[src/rtl/cr16_alu_seq_if.sv]
// Request/result bundle between the CR16 register-file read ports, the ALU and writeback.
// Requests are taken on I_VALID & O_READY; O_VALID is a one-cycle pulse per result (stretched while disabled).
interface cr16_alu_seq_if #(
  parameter int WIDTH = 16
);
  logic             I_ENABLE;
  logic             I_VALID;
  logic             O_READY;
  logic [3:0]       I_OPCODE;
  logic [WIDTH-1:0] I_A;
  logic [WIDTH-1:0] I_B;
  logic             O_VALID;
  logic [WIDTH-1:0] O_C;
  logic [4:0]       O_STATUS;
  logic             O_BUSY;

  modport master (
    output I_ENABLE, I_VALID, I_OPCODE, I_A, I_B,
    input  O_READY, O_VALID, O_C, O_STATUS, O_BUSY
  );

  modport slave (
    input  I_ENABLE, I_VALID, I_OPCODE, I_A, I_B,
    output O_READY, O_VALID, O_C, O_STATUS, O_BUSY
  );
endinterface

[src/rtl/cr16_alu_seq.sv]
// Registered CR16 ALU with persistent {N,Z,F,L,C} status: 1-cycle ops, WIDTH+1-cycle shift-add MUL.
// O_READY drops while a multiply runs or I_ENABLE is low; a disabled cycle freezes everything, results are never lost.
module cr16_alu_seq #(
  parameter int WIDTH  = 16,
  parameter bit MUL_EN = 1'b1
) (
  input logic             I_CLK,
  input logic             I_NRESET,
  cr16_alu_seq_if.slave   bus
);

  localparam int CW = $clog2(WIDTH) + 1;

  localparam logic [3:0] OP_ADD   = 4'd0;
  localparam logic [3:0] OP_ADDU  = 4'd1;
  localparam logic [3:0] OP_ADDC  = 4'd2;
  localparam logic [3:0] OP_ADDCU = 4'd3;
  localparam logic [3:0] OP_SUB   = 4'd4;
  localparam logic [3:0] OP_CMP   = 4'd5;
  localparam logic [3:0] OP_AND   = 4'd6;
  localparam logic [3:0] OP_OR    = 4'd7;
  localparam logic [3:0] OP_XOR   = 4'd8;
  localparam logic [3:0] OP_NOT   = 4'd9;
  localparam logic [3:0] OP_LSH   = 4'd10;
  localparam logic [3:0] OP_ASH   = 4'd11;
  localparam logic [3:0] OP_MUL   = 4'd12;

  localparam int SN = 4, SZ = 3, SF = 2, SL = 1, SC = 0;

  typedef enum logic {S_IDLE, S_MUL} state_t;

  state_t           state_q, state_d;
  logic [WIDTH-1:0] c_q, c_d;
  logic [4:0]       st_q, st_d;
  logic             vld_q, vld_d;
  logic [CW-1:0]    cnt_q, cnt_d;
  logic [WIDTH-1:0] mcand_q, mcand_d;
  logic [WIDTH-1:0] mplier_q, mplier_d;
  logic [WIDTH-1:0] acc_q, acc_d;

  logic             accept;
  logic             cin;
  logic [WIDTH:0]   sum;
  logic [WIDTH:0]   diff;
  logic             ovf_add, ovf_sub;
  logic             bneg, big;
  logic [WIDTH-1:0] bmag, shl, shr_l, shr_a, lsh_r, ash_r;
  logic [WIDTH-1:0] acc_nx;
  logic [WIDTH-1:0] a, b;

  assign a              = bus.I_A;
  assign b              = bus.I_B;
  assign bus.O_READY    = bus.I_ENABLE && (state_q == S_IDLE);
  assign accept         = bus.I_VALID && bus.O_READY;
  assign bus.O_VALID    = vld_q;
  assign bus.O_C        = c_q;
  assign bus.O_STATUS   = st_q;
  assign bus.O_BUSY     = (state_q == S_MUL);

  // Shared WIDTH+1-bit datapath; bit WIDTH is the carry / borrow.
  always_comb begin
    cin     = ((bus.I_OPCODE == OP_ADDC) || (bus.I_OPCODE == OP_ADDCU)) ? st_q[SC] : 1'b0;
    sum     = {1'b0, a} + {1'b0, b} + {{WIDTH{1'b0}}, cin};
    diff    = {1'b0, a} - {1'b0, b};
    ovf_add = (a[WIDTH-1] == b[WIDTH-1]) && (sum[WIDTH-1] != a[WIDTH-1]);
    ovf_sub = (a[WIDTH-1] != b[WIDTH-1]) && (diff[WIDTH-1] != a[WIDTH-1]);
    bneg    = b[WIDTH-1];
    bmag    = bneg ? (~b + 1'b1) : b;
    big     = (bmag >= WIDTH'(WIDTH));
    shl     = a << bmag;
    shr_l   = a >> bmag;
    shr_a   = $unsigned($signed(a) >>> bmag);
    lsh_r   = big ? '0 : (bneg ? shr_l : shl);
    ash_r   = big ? '0 : (bneg ? shr_a : shl);
    acc_nx  = mplier_q[0] ? (acc_q + mcand_q) : acc_q;
  end

  always_comb begin
    state_d  = state_q;
    c_d      = c_q;
    st_d     = st_q;
    vld_d    = vld_q;
    cnt_d    = cnt_q;
    mcand_d  = mcand_q;
    mplier_d = mplier_q;
    acc_d    = acc_q;

    if (bus.I_ENABLE) begin
      vld_d = 1'b0;
      case (state_q)
        S_IDLE: begin
          if (accept) begin
            vld_d = 1'b1;
            case (bus.I_OPCODE)
              OP_ADD, OP_ADDC: begin
                c_d      = sum[WIDTH-1:0];
                st_d[SF] = ovf_add;
                st_d[SZ] = (sum[WIDTH-1:0] == '0);
                st_d[SN] = sum[WIDTH-1];
              end
              OP_ADDU, OP_ADDCU: begin
                c_d      = sum[WIDTH-1:0];
                st_d[SC] = sum[WIDTH];
                st_d[SZ] = (sum[WIDTH-1:0] == '0);
              end
              OP_SUB: begin
                c_d      = diff[WIDTH-1:0];
                st_d[SF] = ovf_sub;
                st_d[SZ] = (diff[WIDTH-1:0] == '0);
                st_d[SN] = diff[WIDTH-1];
              end
              OP_CMP: begin
                st_d[SZ] = (a == b);
                st_d[SL] = diff[WIDTH];
                st_d[SN] = ($signed(a) < $signed(b));
              end
              OP_AND: begin c_d = a & b; st_d[SZ] = ((a & b) == '0); end
              OP_OR:  begin c_d = a | b; st_d[SZ] = ((a | b) == '0); end
              OP_XOR: begin c_d = a ^ b; st_d[SZ] = ((a ^ b) == '0); end
              OP_NOT: begin c_d = ~a;    st_d[SZ] = (~a == '0);      end
              OP_LSH: begin c_d = lsh_r; st_d[SZ] = (lsh_r == '0);   end
              OP_ASH: begin
                c_d      = ash_r;
                st_d[SZ] = (ash_r == '0);
                st_d[SN] = ash_r[WIDTH-1];
              end
              OP_MUL: begin
                if (MUL_EN) begin
                  vld_d    = 1'b0;
                  state_d  = S_MUL;
                  cnt_d    = '0;
                  acc_d    = '0;
                  mcand_d  = a;
                  mplier_d = b;
                end else begin
                  c_d = '0;
                end
              end
              default: c_d = '0;
            endcase
          end
        end
        S_MUL: begin
          // One multiplier bit per enabled cycle; the last step writes the result directly.
          acc_d    = acc_nx;
          mcand_d  = mcand_q << 1;
          mplier_d = mplier_q >> 1;
          cnt_d    = cnt_q + 1'b1;
          if (cnt_q == CW'(WIDTH - 1)) begin
            c_d      = acc_nx;
            st_d[SZ] = (acc_nx == '0);
            vld_d    = 1'b1;
            cnt_d    = '0;
            state_d  = S_IDLE;
          end
        end
        default: state_d = S_IDLE;
      endcase
    end
  end

  always_ff @(posedge I_CLK or negedge I_NRESET) begin
    if (!I_NRESET) begin
      state_q  <= S_IDLE;
      c_q      <= '0;
      st_q     <= '0;
      vld_q    <= 1'b0;
      cnt_q    <= '0;
      mcand_q  <= '0;
      mplier_q <= '0;
      acc_q    <= '0;
    end else begin
      state_q  <= state_d;
      c_q      <= c_d;
      st_q     <= st_d;
      vld_q    <= vld_d;
      cnt_q    <= cnt_d;
      mcand_q  <= mcand_d;
      mplier_q <= mplier_d;
      acc_q    <= acc_d;
    end
  end

endmodule
[src/flat_wrapper.sv]
// flat-port wrapper written by rule: the top's interface ports become plain ports
module cr16_alu_seq_flat 
#(
  parameter int WIDTH  = 16,
  parameter bit MUL_EN = 1'b1
)
  (I_CLK, I_NRESET, bus_I_ENABLE, bus_I_VALID, bus_I_OPCODE, bus_I_A, bus_I_B, bus_O_READY, bus_O_VALID, bus_O_C, bus_O_STATUS, bus_O_BUSY);
  cr16_alu_seq_if #(.WIDTH(WIDTH)) bus_i ();
  input logic I_CLK;
  input logic I_NRESET;
  input wire logic [$bits(bus_i.I_ENABLE)-1:0] bus_I_ENABLE;
  input wire logic [$bits(bus_i.I_VALID)-1:0] bus_I_VALID;
  input wire logic [$bits(bus_i.I_OPCODE)-1:0] bus_I_OPCODE;
  input wire logic [$bits(bus_i.I_A)-1:0] bus_I_A;
  input wire logic [$bits(bus_i.I_B)-1:0] bus_I_B;
  output wire logic [$bits(bus_i.O_READY)-1:0] bus_O_READY;
  output wire logic [$bits(bus_i.O_VALID)-1:0] bus_O_VALID;
  output wire logic [$bits(bus_i.O_C)-1:0] bus_O_C;
  output wire logic [$bits(bus_i.O_STATUS)-1:0] bus_O_STATUS;
  output wire logic [$bits(bus_i.O_BUSY)-1:0] bus_O_BUSY;
  assign bus_i.I_ENABLE = bus_I_ENABLE;
  assign bus_i.I_VALID = bus_I_VALID;
  assign bus_i.I_OPCODE = bus_I_OPCODE;
  assign bus_i.I_A = bus_I_A;
  assign bus_i.I_B = bus_I_B;
  assign bus_O_READY = bus_i.O_READY;
  assign bus_O_VALID = bus_i.O_VALID;
  assign bus_O_C = bus_i.O_C;
  assign bus_O_STATUS = bus_i.O_STATUS;
  assign bus_O_BUSY = bus_i.O_BUSY;
  cr16_alu_seq #(.WIDTH(WIDTH), .MUL_EN(MUL_EN)) u_core (.I_CLK(I_CLK), .I_NRESET(I_NRESET), .bus(bus_i));
endmodule
[config.mk]
export PLATFORM = asap7
export DESIGN_NAME = cr16_alu_seq_flat
export DESIGN_NICKNAME = d
export VERILOG_FILES = /design/src/rtl/cr16_alu_seq_if.sv /design/src/rtl/cr16_alu_seq.sv /design/src/flat_wrapper.sv
export SDC_FILE = /design/constraint.sdc
export NUM_CORES = 1
export LEC_CHECK = 0
export BUFFER_PORTS_ARGS = -buffer_cell BUFx2_ASAP7_75t_R
export CAP_MARGIN = 20
export CORE_MARGIN = 1
export CORE_UTILIZATION = 45
export CORNER = TC
export DETAILED_ROUTE_END_ITERATION = 6
export GPL_TIMING_DRIVEN = 0
export HOLD_SLACK_MARGIN = 12.0
export PLACE_DENSITY = 0.67
export SLEW_MARGIN = 10
export SYNTH_ARGS = -nofsm -noshare
export SYNTH_HDL_FRONTEND = slang
export SYNTH_SLANG_ARGS = --single-unit
[constraint.sdc]
# times in ps, capacitances in fF
create_clock -name I_CLK -period 1610 [get_ports I_CLK]
set_clock_uncertainty 5 [all_clocks]
set_input_delay 322 -clock I_CLK [delete_from_list [all_inputs] [get_ports I_CLK]]
set_output_delay 322 -clock I_CLK [all_outputs]
set_load 2 [all_outputs]
### Word level (Yosys, flattened, before mapping)

Index checks and enable logic that the tools add are counted.

| word-level totals | value |
|---|---|
| register bits | 76 |
| latch bits | 0 |
| memory bits (writable) | 0 |
| memory bits (read-only) | 0 |
| input port bits | 40 |
| output and inout bits | 24 |
| word-level logic and storage cells | 120 |
| memories | 0 |

| cells by class | value |
|---|---|
| add/sub/neg operators | 6 |
| multipliers | 0 |
| div/mod/pow operators | 0 |
| order comparisons | 2 |
| equal/unequal tests | 23 |
| shift-type cells | 3 |
| multiplexer cells | 40 |
| bitwise logic cells | 6 |
| reductions and logical operators | 28 |

Operators by type and width:

| cell | count |
|---|---|
| $mux W16 | 14 |
| $logic_not A16 Y1 | 9 |
| $pmux W16 S9 | 1 |
| $pmux W16 S2 | 4 |
| $not A16 Y16 | 2 |
| $reduce_and A4 Y1 | 6 |
| $eq A4 B4 Y1 const B | 5 |
| $add A16 B16 Y17 | 1 |
| $add A17 B1 Y17 | 1 |
| $sub A16 B16 Y17 | 1 |
| $add A16 B1 Y16 const B | 1 |
| $add A16 B16 Y16 | 1 |
| $and A16 B16 Y16 | 1 |
| $eq A16 B16 Y1 | 1 |
| $eq A4 B3 Y1 const B | 4 |
| $ge A16 B5 Y1 const B | 1 |
| $lt A16 B16 Y1 | 1 |
| $or A16 B16 Y16 | 1 |
| $shl A16 B16 Y16 | 1 |
| $shr A16 B16 Y16 | 1 |
| $sshr A16 B16 Y16 | 1 |
| $xor A16 B16 Y16 | 1 |
| $mux W5 | 3 |
| $mux W1 | 10 |
| 23 further kinds | 36 |

### Logic depth before layout (Yosys ltp)

Gate-level depths: netlist (run 1).

| logic depth | value |
|---|---|
| depth after elaboration | 10 |
| depth in mapped cells | 20 |
| depth with buffers taken out | 20 |

### Least setup slack after synthesis (run 1)

OpenSTA, ideal clock, no wires.

| timing path | value |
|---|---|
| path type | input-to-reg |
| start | input bus_I_OPCODE[2] |
| end | register u_core.st_q[3], in the netlist u_core.bus.O_STATUS[3] |
| library setup time | 26.3 ps |
| data arrival time | 881.2 ps |
| required time | 1578.7 ps |
| slack | 697.5 ps |
| cell stages on the path | 19 |
| buffers on the path | 2 |
| cells stage by stage | BUFx2 > NOR2x1 > BUFx2 > AND3x1 > FAx1 > INVx1 > FAx1 > INVx1 > MAJx2 > AO221x1 > OA211x2 > OA211x2 > OR5x1 > AND3x1 > XNOR2x2 > OR5x1 > OR5x1 > AND3x1 > OAI22x1 |

| between the ends | value |
|---|---|
| word-level cells in the longest chain between the ends | 8 |
| elaborated cells between the ends (all ways) | 22 |
| those cells by class | add/sub: 1; eq/ne: 12; mux: 4; reduce/logical: 5 |

Ends and longest elaborated chain:

| what | RTL line | RTL |
|---|---|---|
| start: declaration | flat_wrapper.sv:13 | `input wire logic [$bits(bus_i.I_OPCODE)-1:0] bus_I_OPCODE;` |
| $eq A4 B2 Y1 | cr16_alu_seq.sv:62, cr16_alu_seq.sv:94 |  |
| $logic_or A1 B1 Y1 | cr16_alu_seq.sv:62 | `cin = ((bus.I_OPCODE == OP_ADDC) \|\| (bus.I_OPCODE == OP_ADDCU)) ? st_q[SC] : 1'b0;` |
| $mux W1 | cr16_alu_seq.sv:62 |  |
| $add A17 B1 Y17 | cr16_alu_seq.sv:63 | `sum = {1'b0, a} + {1'b0, b} + {{WIDTH{1'b0}}, cin};` |
| $logic_not A16 Y1 | cr16_alu_seq.sv:98, cr16_alu_seq.sv:104 |  |
| $pmux W1 S9 | cr16_alu_seq.sv:94 | `case (bus.I_OPCODE)` |
| $mux W4 | cr16_alu_seq.sv:92 | `if (accept) begin` |
| $pmux W1 S2 | cr16_alu_seq.sv:90 | `case (state_q)` |
| end signal: assignment | cr16_alu_seq.sv:175 | `st_q <= st_d;` |
| end: declaration | cr16_alu_seq.sv:34 | `logic [4:0] st_q, st_d;` |

Parallel ways exist; a longest one is shown, timed or not. The select of a mux whose other input is x is not followed.
A chain may end at the register's enable or synchronous reset.

### Final worst setup path (run 1)

Same ends and word-level chain as after synthesis.

==> metrics.csv, run 1 <==
stage,metric,value,unit
timing,fin_crit_sh,59.1,%
final_layout,multi_input_area,119,um^2
routing,wl_per_cell,3.15,um
worst_setup_path,critPathKind,in2reg,
timing,relSlewSlack,54.4,%
routing,drc_errors,0,
worst_setup_path,crit_buf_inv,5,
global_routing,grt_pass1_wl,7520,um
clock_network,postCtsSetupBuffers,0,
final_layout,final_nets,1557,
worst_setup_path,worst_ep_arrival_time,991,ps
routing,vias_per_cell,9.23,
worst_setup_path,critPathLaunchType,input port,
floorplanning,fp.coreArea,352,um^2
worst_setup_path,crit_slowest_cell,OR5x1,
final_layout,fill_cells,1924,
yosys,synth_top_cell_area_share,17.9,%
timing,rsz0062_at_grt,no,
timing,drv_slew,0,
outcome,status,completed,
clock_network,postCtsHoldBufs,0,
placement,io_buffer_count,54,
worst_setup_path,path_depth,20,
clock_network,cts_root_buf,BUFx4,
worst_setup_path,path_cells,BUFx2 -> BUFx2 -> NOR2x1 -> BUFx2 -> AND3x1 -> FAx1 -> INVx1 -> FAx1 -> INVx1 -> MAJx2 -> AO221x1 -> OA211x2 -> OA211x2 -> OR5x1 -> AND3x1 -> XNOR2x2 -> OR5x1 -> OR5x1 -> AND3x1 -> OAI22x1,
routing,ant_nets,0,
worst_setup_path,endpoint_kind,flop,
routing,routed_wl,5210,um
final_layout,drive_above_1_share,42.1,%
floorplanning,row_count,69,
yosys,seq_area_frac_synth,17.9,%
clock_network,cts_tree,built,
hold_path,hold_depth,1,
yosys,ys_top_cells_by_area,"DFFASRHQNx1, AO21x1, AND2x2, OA211x2, XNOR2x2",
timing,hold_violations,0,
final_layout,final_common_cell,BUFx2,
yosys,syn-instance-count,1368,
worst_setup_path,crit_path_max_incr_delay,53,ps
timing,tightest_slew,146,ps
floorplanning,initial_core_util,45.8,%
pwr,switchingPower,0.000211,W
pwr,vdd_drop_max,1320,uV
routing,dr.first_iter.drc_count,389,
pwr,p_comb_share,67.3,%
pwr,seqPwrFrac,24.8,%
final_layout,area_delta_synth_final,8.28,%
floorplanning,die_w,20.9,um
timing,setup_viol,0,
clock_network,cts_buffers,9,
pwr,finalPower,0.000470,W
yosys,yosys_warnings,1,
routing,via_count,15200,
clock_network,clkSinkCount,76,
clock_network,cts.clk_slew.worst_paths,26,ps
global_routing,gr-total-overflow,0,
yosys,postSynth.asyncResetShare,100,%
worst_setup_path,reg2reg_depth,20,
routing,drtPass1Iterations,4,
pwr,p_leak,131,nW
floorplanning,dieArea,438,um^2
floorplanning,pin_count,64,
flow_run,cap_viol_max_count,0,
yosys,synth_top_cell_by_area,DFFASRHQNx1,
timing,fin_tns_setup,0,ps
pwr,pwr-share-clk,7.9,%
hold_path,hold_class,reg2reg,
worst_setup_path,crit_family,simple AND/OR/NAND/NOR gates,
pwr,powerDensity,2690,mW/mm^2
yosys,yosys_most_used_dff,DFFASRHQNx1,
floorplanning,die_h,20.9,um
yosys,ys_types,43,
placement,place_hpwl,4170,um
global_routing,grt.total_usage,13.9,%
placement,gp_congestion,0.666,
final_layout,seqCellArea,28.8,um^2
worst_setup_path,worstPathRequired,1650,ps
yosys,synth-seq-cells,76,
final_layout,final_cell_mix,"BUFx2, AO21x1, INVx1",
clock_network,ctsHtreeMaxLevel,3,
yosys,avgSynthCellArea,0.118,um^2
pwr,p_sw_share,44.9,%
global_routing,grt_pass1_vias,12600,
timing,min_period,951,ps
clock_network,clock_latency,66,ps
global_routing,grt_max_degree,42,
clock_network,clockBufferDepth,2,
clock_network,cts_resized,0,
timing,clock.fmax,1.05,GHz
final_layout,diodes,0,
pwr,p_int,0.000259,W
yosys,synth_area,161,um^2
worst_setup_path,cp_max_fo,10,
logic make-up (layout without fill, tap and decap cells):
group,count (synthesis),after routing,share of synthesized area [%]
buffers and inverters,223,294,8.30
other,1,76,0.0271
adders and majority gates,36,36,3.29
and+or+nand+nor,501,501,28.8
DFF,76,76,17.9
AOI/OAI and AO/OA,459,459,34.5
xor gates and xnor gates,72,72,7.16
power groups by stage:
stage	registers (W)	clock network (W)	logic, W
after floorplan	0.000114	0	0.000262
after global routing	0.000118	0.0000390	0.000326
after detailed placement	0.000118	0	0.000312
final	0.000117	0.0000371	0.000316
after CTS	0.000116	0.0000372	0.000312
after global placement	0.000118	0	0.000309
per-stage QoR:
stage                     std cells  hold WS [ps]  utilization, %  setup slack, ps  area [um^2]
final                          1652          50.2            49.6              659          175
after global routing           1652          51.8            49.6              658          175
after CTS                      1652          50.4            49.6              678          175
after detailed placement       1636          51.5            49.1              604          173
after global placement         1635          50.8            49.0              607          172
after floorplan                1443          49.7               -              698          164
flip-flops by register name, indices dropped and copies added (netlist names):
name	cells
u_core.cnt_q	5
u_core.mcand_q	16
u_core.bus.O_BUSY	1
u_core.acc_q	16
u_core.bus.O_STATUS	5
u_core.bus.O_C	16
u_core.bus.O_VALID	1
u_core.mplier_q	16
synth_stat cells (all sizes together) (35+ instances only):
| cell | n |
|---|---|
| NOR2 | 35 |
| NAND2 | 61 |
| OR3 | 55 |
| AND4 | 35 |
| BUF | 115 |
| AO21 | 118 |
| AOI21 | 56 |
| OA211 | 69 |
| DFFASRHQN | 76 |
| AND3 | 62 |
| AND2 | 106 |
| XNOR2 | 50 |
| OR2 | 72 |
| AO221 | 40 |
| OA21 | 61 |
| INV | 108 |
final timing paths:
| path | from | end | slack [ps] |
|---|---|---|---|
| max reg2reg | u_core.mcand_q[1]$_DFFE_PN0P_ | u_core.bus.O_STATUS[3]$_DFFE_PN0P_ | 962 |
| max | bus_I_OPCODE[2] | u_core.bus.O_STATUS[3]$_DFFE_PN0P_ | 659 |
| min in group asynchronous | I_NRESET | u_core.mplier_q[4]$_DFFE_PN0P_ | 255 |
| max in group asynchronous | I_NRESET | u_core.acc_q[5]$_DFFE_PN0P_ | 1231 |
| min | u_core.mplier_q[12]$_DFFE_PN0P_ | u_core.mplier_q[12]$_DFFE_PN0P_ | 50 |
| min reg2reg | u_core.mplier_q[12]$_DFFE_PN0P_ | u_core.mplier_q[12]$_DFFE_PN0P_ | 50 |
worst reg2reg max path: cells and delay by family (launching register included):
kind	cells	stage delay, ps
buffers and inverters	4	80
adder cells (fa/ha/maj)	6	168
XOR/XNOR	2	74
AND/OR/NAND/NOR	2	61
AO/OA/AOI/OAI	6	168
flip-flops	1	74
routing by layer:
metal | up-vias | track usage [%] | routed length (um)
M6 | 0 | 0 | 9
M1 | 5212 | - | -
M5 | 12 | 2.00 | 120
M2 | 8283 | 33.8 | 1830
M3 | 1576 | 26.2 | 2340
M7 | - | 0 | 0
M4 | 160 | 6.08 | 909
layout make-up:
class | count | share of cell area (%)
flip-flops and latches | 76 | 16.5
tie cells | 76 | 1.90
clock buffers | 12 | 0.727
plain buffers | 115 | 4.96
repair buffers | 55 | 2.51
inverters | 108 | 2.71
clock inverters | 4 | 0.226
well taps | 138 | 2.31
multi-input cells | 1068 | 68.2
Power figures use the tool's default switching activity.
==> inputs of run 2 (changes only) <==
PLACE_DENSITY = 0.69   (was 0.67)
clock period = 790 ps   (was 1610 ps; I/O delays follow)
==> run 2 against run 1 <==
  * Combinational power rose by 100%
  * Critical path type unchanged
  * Clock power rose by 120%
  * Setup slack got worse by 650 ps
  * Via count fell by 0.67%
  * Count of clock-buffer cells in the layout fell by 1
  * First-iteration DRC count rose by 19%
  * Critical endpoint unchanged
  * Utilization rose by 0.19 points
==> metrics.csv, run 2 (same netlist as run 1, synthesis figures left out) <==
stage,metric,value,unit,change
worst_setup_path,worst_ep_arrival_time,825,ps,-166 ps
flow_run,cap_viol_max_count,0,,unchanged
hold_path,hold_class,reg2reg,,
clock_network,cts.clk_slew.worst_paths,26,ps,about the same
routing,drtPass1Iterations,6,,+2
floorplanning,initial_core_util,45.8,%,unchanged
placement,pre_cts_ws,-52.9,ps,-656 ps
routing,vias_per_cell,9.16,,-0.73%
pwr,p_leak,132,nW,+0.61%
final_layout,final_common_cell,BUFx2,,
routing,ant_nets,0,,unchanged
timing,rsz0062_at_grt,no,,
routing,drc_errors,0,,unchanged
timing,clock.fmax,1.28,GHz,
final_layout,utilization,49.8,%,+0.19 points
worst_setup_path,critPathLaunchType,input port,,
timing,relSlewSlack,60.7,%,+6.3 points
clock_network,cts_root_buf,BUFx4,,
worst_setup_path,critPathKind,in2reg,,
pwr,powerDensity,5490,mW/mm^2,+100%
placement,gp_congestion,0.677,,+1.7%
routing,routed_wl,5140,um,-1.3%
final_layout,area_delta_synth_final,8.71,%,
clock_network,cts_tree,built,,
placement,place_hpwl,4120,um,-1.3%
timing,hold_violations,0,,unchanged
clock_network,clock_latency,66,ps,about the same
global_routing,grt_pass1_wl,7470,um,-0.69%
final_layout,diodes,0,,unchanged
outcome,status,completed,,
timing,fin_crit_sh,99.2,%,
timing,setup_viol,0,,unchanged
clock_network,postCtsSetupBuffers,0,,unchanged
placement,io_buffer_count,54,,unchanged
routing,via_count,15100,,-0.67%
worst_setup_path,endpoint_kind,flop,,
timing,worst_slack,6.36,ps,-653 ps
worst_setup_path,worstPathRequired,831,ps,-819 ps
clock_network,postCtsHoldBufs,0,,unchanged
floorplanning,die_h,20.9,um,unchanged
pwr,vdd_drop_max,2760,uV,+110%
clock_network,clockBufferDepth,2,,unchanged
routing,wl_per_cell,3.11,um,-1.4%
worst_setup_path,reg2reg_depth,20,,unchanged
timing,drv_slew,0,,unchanged
final_layout,final_cell_mix,"BUFx2, AO21x1, INVx1",,
global_routing,grt_pass1_vias,12600,,-0.42%
final_layout,final_nets,1558,,+0.064%
floorplanning,row_count,69,,unchanged
timing,min_period,784,ps,
timing,tightest_slew,126,ps,-20.1 ps
final_layout,drive_above_1_share,42.1,%,about the same
routing,dr.first_iter.drc_count,461,,+19%
floorplanning,dieArea,438,um^2,unchanged
clock_network,cts_buffers,9,,unchanged
worst_setup_path,cp_max_fo,10,,unchanged
global_routing,grt.total_usage,13.8,%,-0.14 points
clock_network,clkSinkCount,76,,unchanged
floorplanning,fp.coreArea,352,um^2,unchanged
hold_path,hold_depth,1,,unchanged
global_routing,gr-total-overflow,0,,unchanged
floorplanning,pin_count,64,,unchanged
clock_network,cts_resized,0,,unchanged
global_routing,grt_max_degree,40,,-4.8%
floorplanning,die_w,20.9,um,unchanged
clock_network,ctsHtreeMaxLevel,3,,unchanged
==> run 2: cell types whose count changed in the layout (fill, tap and decap cells not counted), sizes merged <==
cell / previous run / this run
CKINVDC: 0 / 1
==> run 2: area by class of cell <==
type                       instances  area [um^2]
multi-input combinational       1068          119
sequential                        76         28.8
tie                               76         3.32
fill                            1882          177
clock buffer                      11         1.33
inverter                         108         4.72
buffer                           115         8.66
timing repair buffer              56         4.71
clock inverter                     5        0.700
tap                              138         4.02
==> run 2: worst paths after layout <==
| kind | start | endpoint | slack [ps] |
|---|---|---|---|
| worst max-delay path | bus_I_OPCODE[2] | u_core.bus.O_STATUS[3]$_DFFE_PN0P_ | 6 |
| worst min-delay path | u_core.mplier_q[7]$_DFFE_PN0P_ | u_core.mplier_q[7]$_DFFE_PN0P_ | 50 |
| worst max register to register | u_core.mcand_q[1]$_DFFE_PN0P_ | u_core.bus.O_STATUS[3]$_DFFE_PN0P_ | 149 |
| worst min register to register | u_core.mplier_q[7]$_DFFE_PN0P_ | u_core.mplier_q[7]$_DFFE_PN0P_ | 50 |
| max in group asynchronous | I_NRESET | u_core.acc_q[0]$_DFFE_PN0P_ | 605 |
| min in group asynchronous | I_NRESET | u_core.acc_q[10]$_DFFE_PN0P_ | 72 |
==> run 2: metrics by stage <==
stage / area, um^2 / total power [W] / cells / TNS [ps] / hold slack [ps]
floorplan: 164 / 0.000765 / 1443 / 0 / 49.7
global placement: 172 / 0.000869 / 1635 / -66.5 / 50.9
detailed placement: 173 / 0.000877 / 1637 / -69.5 / 51.4
CTS: 175 / 0.000955 / 1653 / 0 / 50.3
global route: 175 / 0.000990 / 1653 / 0 / 51.7
finish: 175 / 0.000962 / 1653 / 0 / 50.2
==> run 2: power breakdown <==
part,switching [W],internal [W],total (W),leakage [nW]
sequential,0.0000508,0.000187,0.000238,13.5
clock,0.0000453,0.0000348,0.0000801,2.29
combinational,0.000335,0.000309,0.000644,116
total,0.000431,0.000531,0.000962,132
==> run 2: worst max-delay path, cell delays in order <==
cell and delay, ps:
BUFx2 16, BUFx2 36, NOR2x1 43, BUFx2 50, AND3x1 36, FAx1 25
INVx1 22, FAx1 34, INVx1 17, MAJx2 32, AO221x1 33, OA211x2 42
OA211x2 39, OR5x1 53, AND3x1 24, XNOR2x2 31, OR5x1 44, OR5x1 50
AND3x1 22, OAI22x1 12
==> run 2: per-layer routing <==
metal	wire length (um)	up-vias	global-route usage (%)
M1	-	5213	-
M2	1780	8210	33.9
M3	2300	1581	25.8
M4	949	124	5.86
M5	102	13	1.97
M6	8	0	0
M7	0	-	0
==> inputs of run 3 (changes only) <==
CELL_PAD_IN_SITES_DETAIL_PLACEMENT = 0   (was default)
CELL_PAD_IN_SITES_GLOBAL_PLACEMENT = 1   (was default)
PLACE_DENSITY = 0.83   (was 0.69)
==> run 3 against run 2 <==
  * Sequential power about the same
  * Flip-flop and latch count unchanged
  * Total power decreased by 0.88%
  * Global-route usage increased by 0.27 points
  * Routed wire length increased by 1.6%
  * Utilization decreased by 0.054 points
  * Final area decreased by 0.11%
  * Clock power decreased by 9.4%
  * First-iteration DRC count decreased by 3.5%
  * Via count decreased by 0.35%
==> metrics.csv, run 3 (same netlist as run 1, synthesis figures left out) <==
stage,metric,value,unit,change
outcome,status,completed,,
routing,via_count,15100,,-0.35%
placement,place_hpwl,4190,um,+1.8%
worst_setup_path,critPathLaunchType,input port,,
worst_setup_path,cp_max_fo,10,,unchanged
clock_network,cts_root_buf,BUFx4,,
final_layout,final_common_cell,BUFx2,,
timing,rsz0062_at_grt,no,,
pwr,seqPwrFrac,24.9,%,+0.2 points
pwr,p_sw_share,45.2,%,+0.42 points
routing,vias_per_cell,9.13,,-0.35%
pwr,powerDensity,5450,mW/mm^2,-0.77%
worst_setup_path,r2r_start,u_core.mcand_q[1]$_DFFE_PN0P_,,
clock_network,cts_buffers,9,,unchanged
final_layout,final_cell_mix,"BUFx2, AO21x1, INVx1",,
final_layout,fill_cells,1965,,+4.4%
timing,fin_crit_sh,98.0,%,-1.2 points
timing,hold_violations,0,,unchanged
final_layout,diodes,0,,unchanged
floorplanning,die_w,20.9,um,unchanged
worst_setup_path,crit_slowest_cell,OR5x1,,
worst_setup_path,crit_family,simple AND/OR/NAND/NOR gates,,
placement,gp_congestion,0.695,,+2.6%
floorplanning,dieArea,438,um^2,unchanged
routing,wl_per_cell,3.16,um,+1.6%
worst_setup_path,crit_path_max_incr_delay,53,ps,about the same
flow_run,cap_viol_max_count,0,,unchanged
global_routing,gr-total-overflow,0,,unchanged
clock_network,clock_latency,68,ps,+2 ps
global_routing,grt.total_usage,14.1,%,+0.27 points
timing,tightest_slew,120,ps,-5.75 ps
floorplanning,fp.coreArea,352,um^2,unchanged
final_layout,area_delta_synth_final,8.59,%,
pwr,finalPower,0.000954,W,-0.88%
worst_setup_path,critPathKind,in2reg,,
timing,drv_slew,0,,unchanged
pwr,vdd_drop_max,2750,uV,-0.24%
routing,dr.first_iter.drc_count,445,,-3.5%
floorplanning,initial_core_util,45.8,%,unchanged
worst_setup_path,cp-startpoint,bus_I_OPCODE[2],,
global_routing,grt_pass1_vias,12900,,+2.5%
timing,relSlewSlack,62.5,%,+1.8 points
routing,routed_wl,5220,um,+1.6%
routing,drc_errors,0,,unchanged
floorplanning,pin_count,64,,unchanged
pwr,pwr-share-clk,7.6,%,-0.7 points
placement,io_buffer_count,54,,unchanged
routing,ant_nets,0,,unchanged
clock_network,clockBufferDepth,2,,unchanged
worst_setup_path,worstPathRequired,831,ps,about the same
pwr,p_int,0.000522,W,-1.6%
timing,clock.fmax,1.29,GHz,+1.3%
worst_setup_path,worst_ep_arrival_time,815,ps,-10 ps
clock_network,postCtsHoldBufs,0,,unchanged
clock_network,clkSinkCount,76,,unchanged
routing,drtPass1Iterations,4,,-2
final_layout,drive_above_1_share,42.2,%,+0.066 points
final_layout,final_nets,1558,,unchanged
floorplanning,row_count,69,,unchanged
clock_network,cts.clk_slew.worst_paths,31,ps,+5 ps
placement,post-place-cells,1637,,unchanged
timing,setup_viol,0,,unchanged
pwr,p_leak,131,nW,-0.30%
pwr,p_comb_share,67.5,%,+0.6 points
hold_path,min_from,u_core.mplier_q[11]$_DFFE_PN0P_,,
global_routing,grt_pass1_wl,7620,um,+2.1%
worst_setup_path,path_cells,BUFx2 -> BUFx2 -> NOR2x2 -> BUFx2 -> AND3x1 -> FAx1 -> INVx1 -> FAx1 -> INVx1 -> MAJx2 -> AO221x1 -> OA211x2 -> OA211x2 -> OR5x1 -> AND3x1 -> XNOR2x2 -> OR5x1 -> OR5x1 -> AND3x1 -> OAI22x1,,
pwr,switchingPower,0.000431,W,about the same
worst_setup_path,crit_buf_inv,5,,unchanged
final_layout,fin_cells,1653,,unchanged
global_routing,grt_max_degree,39,,-2.5%
clock_network,ctsHtreeMaxLevel,3,,unchanged
clock_network,cts_tree,built,,
timing,min_period,774,ps,-9.71 ps
hold_path,hold_class,reg2reg,,
worst_setup_path,endpoint_kind,flop,,
floorplanning,die_h,20.9,um,unchanged
==> run 3: through the flow <==
stage | hold WS, ps | cell area, um^2 | setup slack [ps] | TNS (ps) | util [%]
6_report | 49.7 | 175 | 16.1 | 0 | 49.7
5_1_grt | 51.8 | 175 | 9.90 | 0 | 49.7
4_1_cts | 50.4 | 175 | 18.1 | 0 | 49.7
3_5_place_dp | 51.5 | 173 | -56.6 | -76.6 | 49.2
3_3_place_gp | 50.8 | 172 | -52.2 | -66.2 | 49.0
2_1_floorplan | 49.7 | 164 | 41.5 | 0 | -
==> run 3: path summary, 6_finish.rpt <==
check / slack (ps) / depth (start not counted) / end
max: 16 / 20 / u_core.bus.O_STATUS[3]$_DFFE_PN0P_
min: 50 / 1 / u_core.mplier_q[11]$_DFFE_PN0P_
max reg2reg: 147 / 20 / u_core.bus.O_STATUS[3]$_DFFE_PN0P_
min reg2reg: 50 / 1 / u_core.mplier_q[11]$_DFFE_PN0P_
max in group asynchronous: 603 / 3 / u_core.acc_q[15]$_DFFE_PN0P_
min in group asynchronous: 71 / 1 / u_core.mplier_q[5]$_DFFE_PN0P_
==> run 3: repair_timing <==
action	in CTS	in global routing
gates resized for setup	0	1
setup endpoints to repair	0	1
setup buffers	0	0
==> run 3: cell type report <==
class	count	area (um^2)	share of cell area [%]
inverters	108	4.72	2.70
plain buffers	115	8.66	4.95
clock inverters	6	0.787	0.450
clock buffers	10	0.991	0.566
well taps	138	4.02	2.30
multi-input cells	1068	119	68.0
flip-flops and latches	76	28.8	16.5
repair buffers	56	4.71	2.69
tie cells	76	3.32	1.90
==> run 3: power groups by stage <==
| stage | Clock [W] | Combinational [W] | Sequential [W] |
|---|---|---|---|
| 4_1_cts | 0.0000730 | 0.000639 | 0.000237 |
| 5_1_grt | 0.0000770 | 0.000666 | 0.000241 |
| 3_5_place_dp | 0 | 0.000638 | 0.000240 |
| 3_3_place_gp | 0 | 0.000632 | 0.000240 |
| 2_1_floorplan | 0 | 0.000533 | 0.000232 |
| 6_report | 0.0000726 | 0.000644 | 0.000237 |
==> run 3: per-layer routing <==
layer  wire length [um]  global-route usage (%)
M3                 2380                    26.5
M6                    1                       0
M2                 1830                    34.4
M7                    0                       0
M5                  115                    2.20
M4                  895                    5.59
